File: src/rtl/acc_hash_writeback.sv
// Hash write-back stage: captures the final SHA-256 digest, compares it against a difficulty target, and streams it to memory as 32-bit words.
// Optional HASH_WB_STATUS_EN adds a ninth status word: {29'b0, overrun_sticky, hash_meets_target, 1'b1}.
module acc_hash_writeback #(
  parameter logic [15:0] RESULT_START_ADDR = 16'h6000,
  parameter logic [15:0] ADDR_STRIDE       = 16'h0004
) (
  input  logic         clk,
  input  logic         rst_n,
  input  logic         hash_done,
  input  logic [255:0] hash,
  input  logic         target_load,
  input  logic [255:0] target_in,
  input  logic         mem_acc_write_done,
  output logic         mem_acc_write_en,
  output logic [15:0]  mem_acc_write_addr,
  output logic [31:0]  mem_acc_write_data,
  output logic         busy,
  output logic         wb_done,
  output logic         hash_meets_target,
  output logic         overrun
);

  typedef enum logic [1:0] {IDLE, WRITE, STATUS, DONE} state_t;

  state_t         state_q, state_d;
  logic [2:0]     word_q;
  logic [255:0]   hash_q;
  logic [255:0]   target_q;
  logic           meets_q;
  logic           overrun_q;
  logic           capture;
  logic           drop;
  logic [2:0]     rev;
  logic [3:0]     idx;
`ifdef HASH_WB_STATUS_EN
  logic           sticky_q;
`endif

  assign capture = hash_done && (state_q == IDLE);
  assign drop    = hash_done && (state_q != IDLE);

  always_ff @(posedge clk) begin
    if (!rst_n) begin
      state_q   <= IDLE;
      word_q    <= '0;
      hash_q    <= '0;
      target_q  <= '1;
      meets_q   <= 1'b0;
      overrun_q <= 1'b0;
`ifdef HASH_WB_STATUS_EN
      sticky_q  <= 1'b0;
`endif
    end else begin
      state_q   <= state_d;
      overrun_q <= drop;
      // Compare uses the pre-load target when target_load coincides with capture.
      if (target_load)
        target_q <= target_in;
      if (capture) begin
        hash_q  <= hash;
        meets_q <= (hash <= target_q);
        word_q  <= '0;
      end else if (state_q == WRITE && mem_acc_write_done) begin
        word_q <= word_q + 3'd1;
      end
`ifdef HASH_WB_STATUS_EN
      // A drop in the same cycle as the status write's acceptance is kept for the next report.
      if (drop)
        sticky_q <= 1'b1;
      else if (state_q == STATUS && mem_acc_write_done)
        sticky_q <= 1'b0;
`endif
    end
  end

  always_comb begin
    state_d = state_q;
    case (state_q)
      IDLE:   if (hash_done) state_d = WRITE;
      WRITE:  if (mem_acc_write_done && word_q == 3'd7) begin
`ifdef HASH_WB_STATUS_EN
                state_d = STATUS;
`else
                state_d = DONE;
`endif
              end
      STATUS: if (mem_acc_write_done) state_d = DONE;
      DONE:   state_d = IDLE;
      default: state_d = IDLE;
    endcase
  end

  always_comb begin
    mem_acc_write_en   = (state_q == WRITE) || (state_q == STATUS);
    rev                = 3'd7 - word_q;
    idx                = (state_q == STATUS) ? 4'd8 : {1'b0, word_q};
    mem_acc_write_addr = '0;
    mem_acc_write_data = '0;
    if (state_q == WRITE) begin
      mem_acc_write_addr = RESULT_START_ADDR + 16'(idx) * ADDR_STRIDE;
      mem_acc_write_data = hash_q[{rev, 5'd0} +: 32];
    end
`ifdef HASH_WB_STATUS_EN
    else if (state_q == STATUS) begin
      mem_acc_write_addr = RESULT_START_ADDR + 16'(idx) * ADDR_STRIDE;
      mem_acc_write_data = {29'b0, sticky_q, meets_q, 1'b1};
    end
`endif
  end

  assign busy              = (state_q != IDLE);
  assign wb_done           = (state_q == DONE);
  assign hash_meets_target = meets_q;
  assign overrun           = overrun_q;

endmodule

File: config.mk
export PLATFORM = ihp-sg13g2
export DESIGN_NAME = acc_hash_writeback
export DESIGN_NICKNAME = d
export VERILOG_FILES = /design/src/rtl/acc_hash_writeback.sv
export SDC_FILE = /design/constraint.sdc
export NUM_CORES = 1
export LEC_CHECK = 0
export ABC_AREA = 1
export BUFFER_PORTS_ARGS = -buffer_cell sg13g2_buf_2
export CAP_MARGIN = 25
export CORE_ASPECT_RATIO = 1.1
export CORE_UTILIZATION = 30
export CTS_CLUSTER_SIZE = 8
export DETAILED_ROUTE_END_ITERATION = 10
export SLEW_MARGIN = 40
export SYNTH_ARGS = -nofsm -noshare
export SYNTH_HDL_FRONTEND = slang
export SYNTH_SLANG_ARGS = --single-unit
File: constraint.sdc
create_clock -name clk -period 1.9 [get_ports clk]
set_input_delay 0.57 -clock clk [delete_from_list [all_inputs] [get_ports clk]]
set_output_delay 0.57 -clock clk [all_outputs]
set_load 0.03 [all_outputs]
Yosys cells after proc, flatten, opt, wreduce, memory -nomap -nowiden
Cells that the tools add are included.
{"block": "word_totals", "regBits": 519, "in_bits": 517, "output_inout_bits": 53, "word_cells": 35}
{"block": "classes", "add_sub_neg": 3, "n_lt_le_gt_ge": 1, "eq_ne": 7, "shift": 1, "n_mux": 7, "bitwise_logic": 1, "n_reduce_logical": 9}
{"op": "$le 256x256->1", "n": 1}
{"op": "$shiftx 256x9->32", "n": 1}
{"op": "$mux 32", "n": 1}
{"op": "$add 15x6->16 const A", "n": 1}
{"op": "$mux 16", "n": 1}
{"op": "$pmux 2 s4", "n": 1}
{"op": "$mux 2", "n": 3}
{"op": "$eq 2x2->1 const B", "n": 2}
{"op": "$logic_and 1x1->1", "n": 4}
{"op": "$mux 4", "n": 1}
{"op": "$ne 2x2->1 const B", "n": 2}
{"op": "$add 3x1->3 const B", "n": 1}
{"op": "$eq 3x3->1 const B", "n": 1}
{"op": "$reduce_and 3->1", "n": 1}
{"op": "$sub 3x3->3 const A", "n": 1}
{"op": "$eq 2x1->1 const B", "n": 1}
{"op": "$logic_not 2->1", "n": 1}
{"op": "$ne 2x1->1 const B", "n": 1}
{"op": "$reduce_bool 2->1", "n": 1}
{"op": "$reduce_or 2->1", "n": 1}
{"op": "$logic_or 1x1->1", "n": 1}
{"op": "$not 1->1", "n": 1}

Depth between registers and ports, before layout
Gate-level depths: netlist (run 1).
{"block": "depth", "ltp_word": 4, "depth_mapped": 19, "mapped_depth_nobuf": 19}

Worst setup path after synthesis (run 1)
No wires, ideal clock.
{"block": "synth_path", "path_type": "register to output", "start": "register state_q[1]", "end": "output mem_acc_write_data[10]", "arrival_ns": 1.366, "required_time_ns": 1.330, "path_slack_ns": -0.036, "path_stages_with_launch": 9, "path_buffers": 2, "cell_sequence": "dfrbpq_1 -> buf_2 -> nor2_1 -> inv_1 -> nor2_1 -> inv_2 -> buf_2 -> a21oi_1 -> or2_1"}
{"block": "synth_between", "elab_chain_len": 2}
{"element": "start, declared", "line_no": "25", "source": "state_t state_q, state_d;"}
{"element": "start signal, assigned", "line_no": "54", "source": "state_q <= state_d;"}
{"element": "$eq 2x1->1", "line_no": "99", "source": "if (state_q == WRITE) begin"}
{"element": "$mux 32", "line_no": "99"}
{"element": "end, declared", "line_no": "16", "source": "output logic [31:0] mem_acc_write_data,"}
No other way between the ends.

Worst setup path after layout (run 1)
{"block": "layout_path", "start": "register word_q[0]", "end": "output mem_acc_write_data[30]"}
{"block": "layout_between", "elab_chain_len": 3}
{"element": "start, declared", "line_no": "26", "source": "logic [2:0] word_q;"}
{"element": "start signal, assigned", "line_no": "64", "source": "word_q <= word_q + 3'd1;"}
{"element": "$sub 3x3->3", "line_no": "95", "source": "rev = 3'd7 - word_q;"}
{"element": "$shiftx 256x9->32", "line_no": "101", "source": "mem_acc_write_data = hash_q[{rev, 5'd0} +: 32];"}
{"element": "$mux 32", "line_no": "99"}
No other way between the ends.

==> results of run 1 <==
## sequential cells by signal, summed over array words and instances (netlist names)
register,count
word_q,3
hash_q,256
state_q,2
overrun,1
hash_meets_target,1
target_q,256
## layer usage
metal   global-route usage  wire, um
Metal2              0.2422     83110
Metal3              0.1579     69220
Metal4            0.002273      5577
Metal5           0.0008461       421
## worst max-delay path by stage
stage / end / start / slack, ns / cells past startpoint
CTS: mem_acc_write_data[30] / word_q[0] / -0.32 / 8
finish: mem_acc_write_data[30] / word_q[0] / -0.22 / 8
global placement: hash_meets_target / hash[127] / -0.42 / 16
global route: mem_acc_write_data[6] / word_q[1] / -0.55 / 9
detailed placement: hash_meets_target / hash[127] / -0.43 / 16
floorplan: mem_acc_write_data[10] / state_q[1] / 0.13 / 8
## power by group
part           switching [mW]  internal, mW
sequential              0.294          15.3
clock                    3.70          7.41
combinational            1.94          1.25
total                    5.93          23.9
## layout make-up
type                       instances  area (um^2)  area share
timing repair buffer            1353        12710      0.1798
inverter                         622         3449     0.04879
clock buffer                      97         4400     0.06224
tie                              530         3847     0.05441
multi-input combinational       2306        20850      0.2950
clock inverter                     1        5.443  0.00007700
sequential                       519        25430      0.3597
## cell usage after synthesis (all sizes together)
cell type,count
a21o,1
a21oi,714
a221oi,4
a22oi,124
and2,5
and3,2
buf,234
dfrbpq,519
inv,622
nand2,324
nand2b,35
nand3,45
nand3b,5
nand4,25
nor2,217
nor2b,32
nor3,45
nor4,13
o21ai,661
or2,34
tiehi,1
tielo,1
xnor2,10
xor2,10
## timing repair
action                                 in CTS  in global routing
setup endpoints to repair                  79                 32
setup buffers                              12                  5
endpoints found under the hold margin       0                  0
pin swaps                                  55                 42
resized for setup                         141                 48
## layout by cell type (no fill, tap or decap), types with 6 or more instances in the layout
master    count
a21oi_1     672
a21oi_2      42
a22oi_1     124
buf_1       621
buf_16      110
buf_2       624
buf_4        32
buf_8        63
dfrbpq_1    516
inv_1       598
inv_2        20
nand2_1     312
nand2_2      12
nand2b_1     35
nand3_1      45
nand4_1      25
nor2_1      207
nor2_2       10
nor2b_1      25
nor2b_2       7
nor3_1       38
nor3_2        7
nor4_1        6
nor4_2        7
o21ai_1     661
or2_1        34
tiehi       519
tielo        11
xnor2_1      10
xor2_1       10
## logic make-up (layout without fill, tap and decap cells)
logic type | after synthesis | in the layout | share of synthesized area
other | 2 | 530 | 0.0002827
AOI/OAI and AO/OA | 1504 | 1504 | 0.2708
buffers and inverters | 856 | 2073 | 0.1032
xor gates and xnor gates | 20 | 20 | 0.005654
and+or+nand+nor | 782 | 782 | 0.1249
DFF | 519 | 519 | 0.4952
## worst max-delay path, delay by kind of cell, from the launching register on
| family | cells | cell delay (ns) |
|---|---|---|
| flops | 1 | 0.21 |
| compound gates | 2 | 0.44 |
| buf+inv | 5 | 0.41 |
| simple gates | 1 | 0.13 |
==> impl_results.md, run 1 <==
- Area contributors post-synth: dfrbpq_1 50%, a21oi_1 13%, o21ai_1 12%
- Total CTS buffers: 82
- CTS sink count: 519
- Antenna violations before repair: 0
- WHS Path Cells: 2
- Cell taking the most area after synthesis: dfrbpq_1
- CTS tree: done
- R2R Path End: hash_q[196]
- First-pass GRT wire length: ~220 mm
- GRT Util Overall: 0.09905
- Crit. End Element: output port
- CP max-delay cell: o21ai_1
- 1st-pass router iterations: 7
- RSZ-0062 raised after global routing: true
- Share of post-route cells with drive strength above 1: 0.1737
- Inst Count DP: 5,322
- Number of well taps: 0
- Routed Antenna Nets: 0
- Yosys reg bits: 519
- Post-Layout Inst Area: 70,690 um^2
- Max Root-Sink Buffers: 3
- Final Hold Viols: 0
- Initial Utilization: 0.3024
- Critical Path AT: approximately 1.6 ns
- CORE AREA: 169,800 um^2
- Post-route worst setup slack: -0.2207 ns
- Fin nets: 5,931
- Most Frequent Cell on Critical Path: buf_8
- Row cnt: 114
- GR Overflow Total: 0
- Startpoint types: register
- Netlist cell types: 37
- Via Count: 29,490
- Fin Clk Skew: around 0.045 ns
- Num ports: 570
- Pwr per Cell Area: 422.3 nW/um^2
- Post-Synthesis Cells: ~3,700
- Crit path time final: roughly 2.1 ns
- WL/cell: 29.17 um
- Maximum vdd drop: 12.83 mV
- Die ar.: 201,400 um^2
- Clk Tree Root Cell: buf_16
- CP max FO: 8
- Synth Cell Area: around 50,000 um^2
- R2R cell count: 12
- Initial drt markers: 1,886
- IO Port Bufs: 558
- Critical path's largest stage delay: between 0.2 and 0.3 ns
- GPL Wtd Cong: 0.5710
- Setup Slack @ Placement: -0.4341 ns
- DP Wirelength: 135.0 mm
- Crit path cell chain: inv_2 > buf_8 > buf_8 > buf_1 > o21ai_1 > a21oi_2 > or2_1 > buf_4
- Setup violators final: 32
- Worst reg2reg path startpoint: state_q[1]
- FILL cells: 10,700
- Power Total: roughly 30 mW
- Max_slew headroom: 0.8591
- Final Util: 0.4163
- Startpoint of the worst hold path: hash_q[253]
- Die width: 429.5 um
- Worst Hold Endpoint: hash_q[253]
- Hold crit path type: register to register
- Achievable Freq: 471.5 MHz
- Static Leak: 6600 nW
- Warnings from Yosys: 1
- Final slew viol count: 0
- Non-filler instance count after layout: 5,428
- H-tree depth: 4
- Die height: 468.9 um
- Post-DP Area: 65,070 um^2
- Via density: approximately 5.4
- WP data required: 1.33 ns
- # diodes: 0
- Status: finished, violations left
- Synthesized area per cell: 13.94 um^2
- # Max-Cap Violations: 0
- FF-to-FF setup slack: 0.15 ns
- Pin count of the biggest net entering global routing: 17
- Worst-margin pin slew: 0.3533 ns
- Routed WL: 158.3 mm
- Failing checks: fanout limit, setup timing
- Pins over their fanout limit: 1
- Top cell type's share of synthesized area: 0.4952
- Clock transition at path regs: 0.03 ns
- Area delta synth->final: 37.68%
- Drc violations: 0
- Skew-Pair Late Insertion Delay: 0.37 ns
- Setup TNS: -5.319 ns
- Register area share after synthesis: 0.4952
- Period utilization: 1.116
- Hold slack final: 0.2908 ns
- WS Path Type: register to output port
- Cts hold-fix bufs: 0
- Vias in the first global route: between 20,000 and 30,000
(Power assumes the default switching activity.)
==> inputs of run 2 (changes only) <==
clock period = 2.04 ns   (was 1.9 ns; I/O delays follow)
==> impl_results.md, run 2 (synthesis gave the netlist of run 1 again) <==
- Fin nets: 5,797
- Total CTS buffers: 82
- P_sw: 5.446 mW
- CORE AREA: 169,800 um^2
- 1st-pass router iterations: 5
- Clk network pwr share: 0.372
- Die width: 429.5 um
- Via Count: 29,080
- Period utilization: 1.095
- Achievable Freq: 447.6 MHz
- Initial Utilization: 0.3024
- Die ar.: 201,400 um^2
- Crit. End Element: output port
- Metal3 usage: 0.1593
- Via density: about 5.5
- GPL Wtd Cong: 0.5583
- Vias in the first global route: 28,660
- CP max-delay cell: o21ai_1
- Pin count of the biggest net entering global routing: 17
- Initial drt markers: ~1,800
- Setup Slack @ Placement: -0.2979 ns
- Metal2 Wirelength: 81.50 mm
- Max_slew headroom: 0.8464
- Critical path's largest stage delay: about 0.32 ns
- Clk Tree Root Cell: buf_16
- Critical Path AT: approximately 1.6 ns
- RSZ-0062 raised after global routing: true
- Static Leak: ~6700 nW
- Status: finished, violations left
- Metal4 WL: ~5.2 mm
- Sw frac: 0.1968
- Num ports: 570
- First-pass GRT wire length: 221.7 mm
- Crit path time final: 2.234 ns
- Regs by FF count: hash_q (256), target_q (256), word_q (3)
- Sequential Power Share: 0.524
- Share of post-route cells with drive strength above 1: 0.1749
- # diodes: 0
- Max Root-Sink Buffers: 3
- CTS tree: done
- Post-Layout Inst Area: 69,260 um^2
- H-tree depth: 4
- Gate power share: 0.104
- Metal3 wire length: 69.83 mm
- Most common cell after layout, fill and taps aside: a21oi_1
- Routing usage on Metal4: 0.001106
- WP data required: 1.43 ns
- Number of well taps: 0
- IO Port Bufs: 558
- CTS sink count: between 500 and 600
- Drc violations: 0
- Final slew viol count: 0
- Die height: roughly 470 um
- # Max-Cap Violations: 0
- Fin Clk Skew: roughly 0.027 ns
- Pwr per Cell Area: 399.5 nW/um^2
- Post-DP Area: 63,900 um^2
- Int Power: 22.22 mW
- Failing checks: fanout limit, setup timing
- Worst-margin pin slew: 0.3852 ns
- Startpoint types: register
- Setup violators final: 32
- Crit path cell chain: inv_4 > buf_8 > buf_2 > buf_2 > o21ai_1 > a21oi_2 > or2_1 > buf_4
- Most Frequent Cell on Critical Path: buf_2
- Most frequent cells in the layout: 668 x a21oi_1, 661 x o21ai_1, 612 x buf_2, 598 x inv_1, 519 x tiehi
- Row cnt: 114
- Routed WL: around 160 mm
- CP max FO: 8
- WS Path Type: register to output port
- Post-route worst setup slack: -0.1941 ns
- Final Hold Viols: 0
- DP Wirelength: around 130 mm
- Final Util: 0.4079
- Cts hold-fix bufs: 0
- Area delta synth->final: 34.89%
- Gr busiest metal: Metal2
- GR Util Metal2: 0.2387
- Setup TNS: -2.621 ns
- Clock transition at path regs: 0.03 ns
- Maximum vdd drop: 9.589 mV
- WL/cell: 29.60 um
- Antenna violations before repair: 0
- Skew-Pair Late Insertion Delay: 0.36 ns
- FF-to-FF setup slack: 0.28 ns
- GRT Util Overall: 0.09822
- Routed Antenna Nets: 0
- GR Overflow Total: 0
- Pins over their fanout limit: 1
- Hold crit path type: register to register
==> run 2: final timing paths <==
| check | from | endpoint | cells past startpoint |
|---|---|---|---|
| max | word_q[0] | mem_acc_write_data[15] | 8 |
| min | target_q[95] | target_q[95] | 2 |
| max reg2reg | target_q[63] | hash_meets_target | 13 |
| min reg2reg | target_q[95] | target_q[95] | 2 |
==> run 2: timing repair <==
action                                  in CTS  in global routing
endpoints found under the setup margin      33                 34
resized for setup                          152                 21
pin swaps                                   50                 31
hold endpoints to repair                     0                  0
setup buffers                               14                  1
==> run 2: metal layers <==
| metal | vias up | part of all wire |
|---|---|---|
| Metal4 | 4 | 0.033 |
| Metal1 | 15340 | - |
| Metal3 | 750 | 0.45 |
| Metal5 | - | 0.00070 |
| Metal2 | 12990 | 0.52 |
==> run 2: final cells by class <==
| type | count | area (um^2) |
|---|---|---|
| clock inverter | 1 | 5.443 |
| fill | 10790 | 100600 |
| clock buffer | 97 | 4400 |
| tie | 530 | 3847 |
| multi-input combinational | 2306 | 20870 |
| timing repair buffer | 1219 | 11250 |
| inverter | 622 | 3453 |
| sequential | 519 | 25430 |
==> run 2: stage by stage <==
| step | power (mW) | hold WS, ns | std cells |
|---|---|---|---|
| finish | 27.67 | 0.2883 | 5294 |
| global route | 28.55 | 0.3056 | 5294 |
| CTS | 27.74 | 0.2907 | 5298 |
| detailed placement | 17.35 | 0.2840 | 5188 |
| global placement | 17.30 | 0.2826 | 5187 |
| floorplan | 15.96 | 0.2683 | 4211 |
==> run 2: power by group through the flow <==
stage	Clock, mW	Combinational [mW]	Sequential, mW
after floorplan	0	1.50	14.5
after global placement	0	2.73	14.6
after detailed placement	0	2.77	14.6
after CTS	10.4	2.85	14.5
after global routing	10.8	3.22	14.5
final	10.3	2.88	14.5
==> run 2: critical path: cells and delay by family, from the launching register on <==
kind,cells,cell delay (ns)
buffers and inverters,5,0.44
AOI/OAI and AO/OA,2,0.46
and+or+nand+nor,1,0.13
DFF,1,0.23
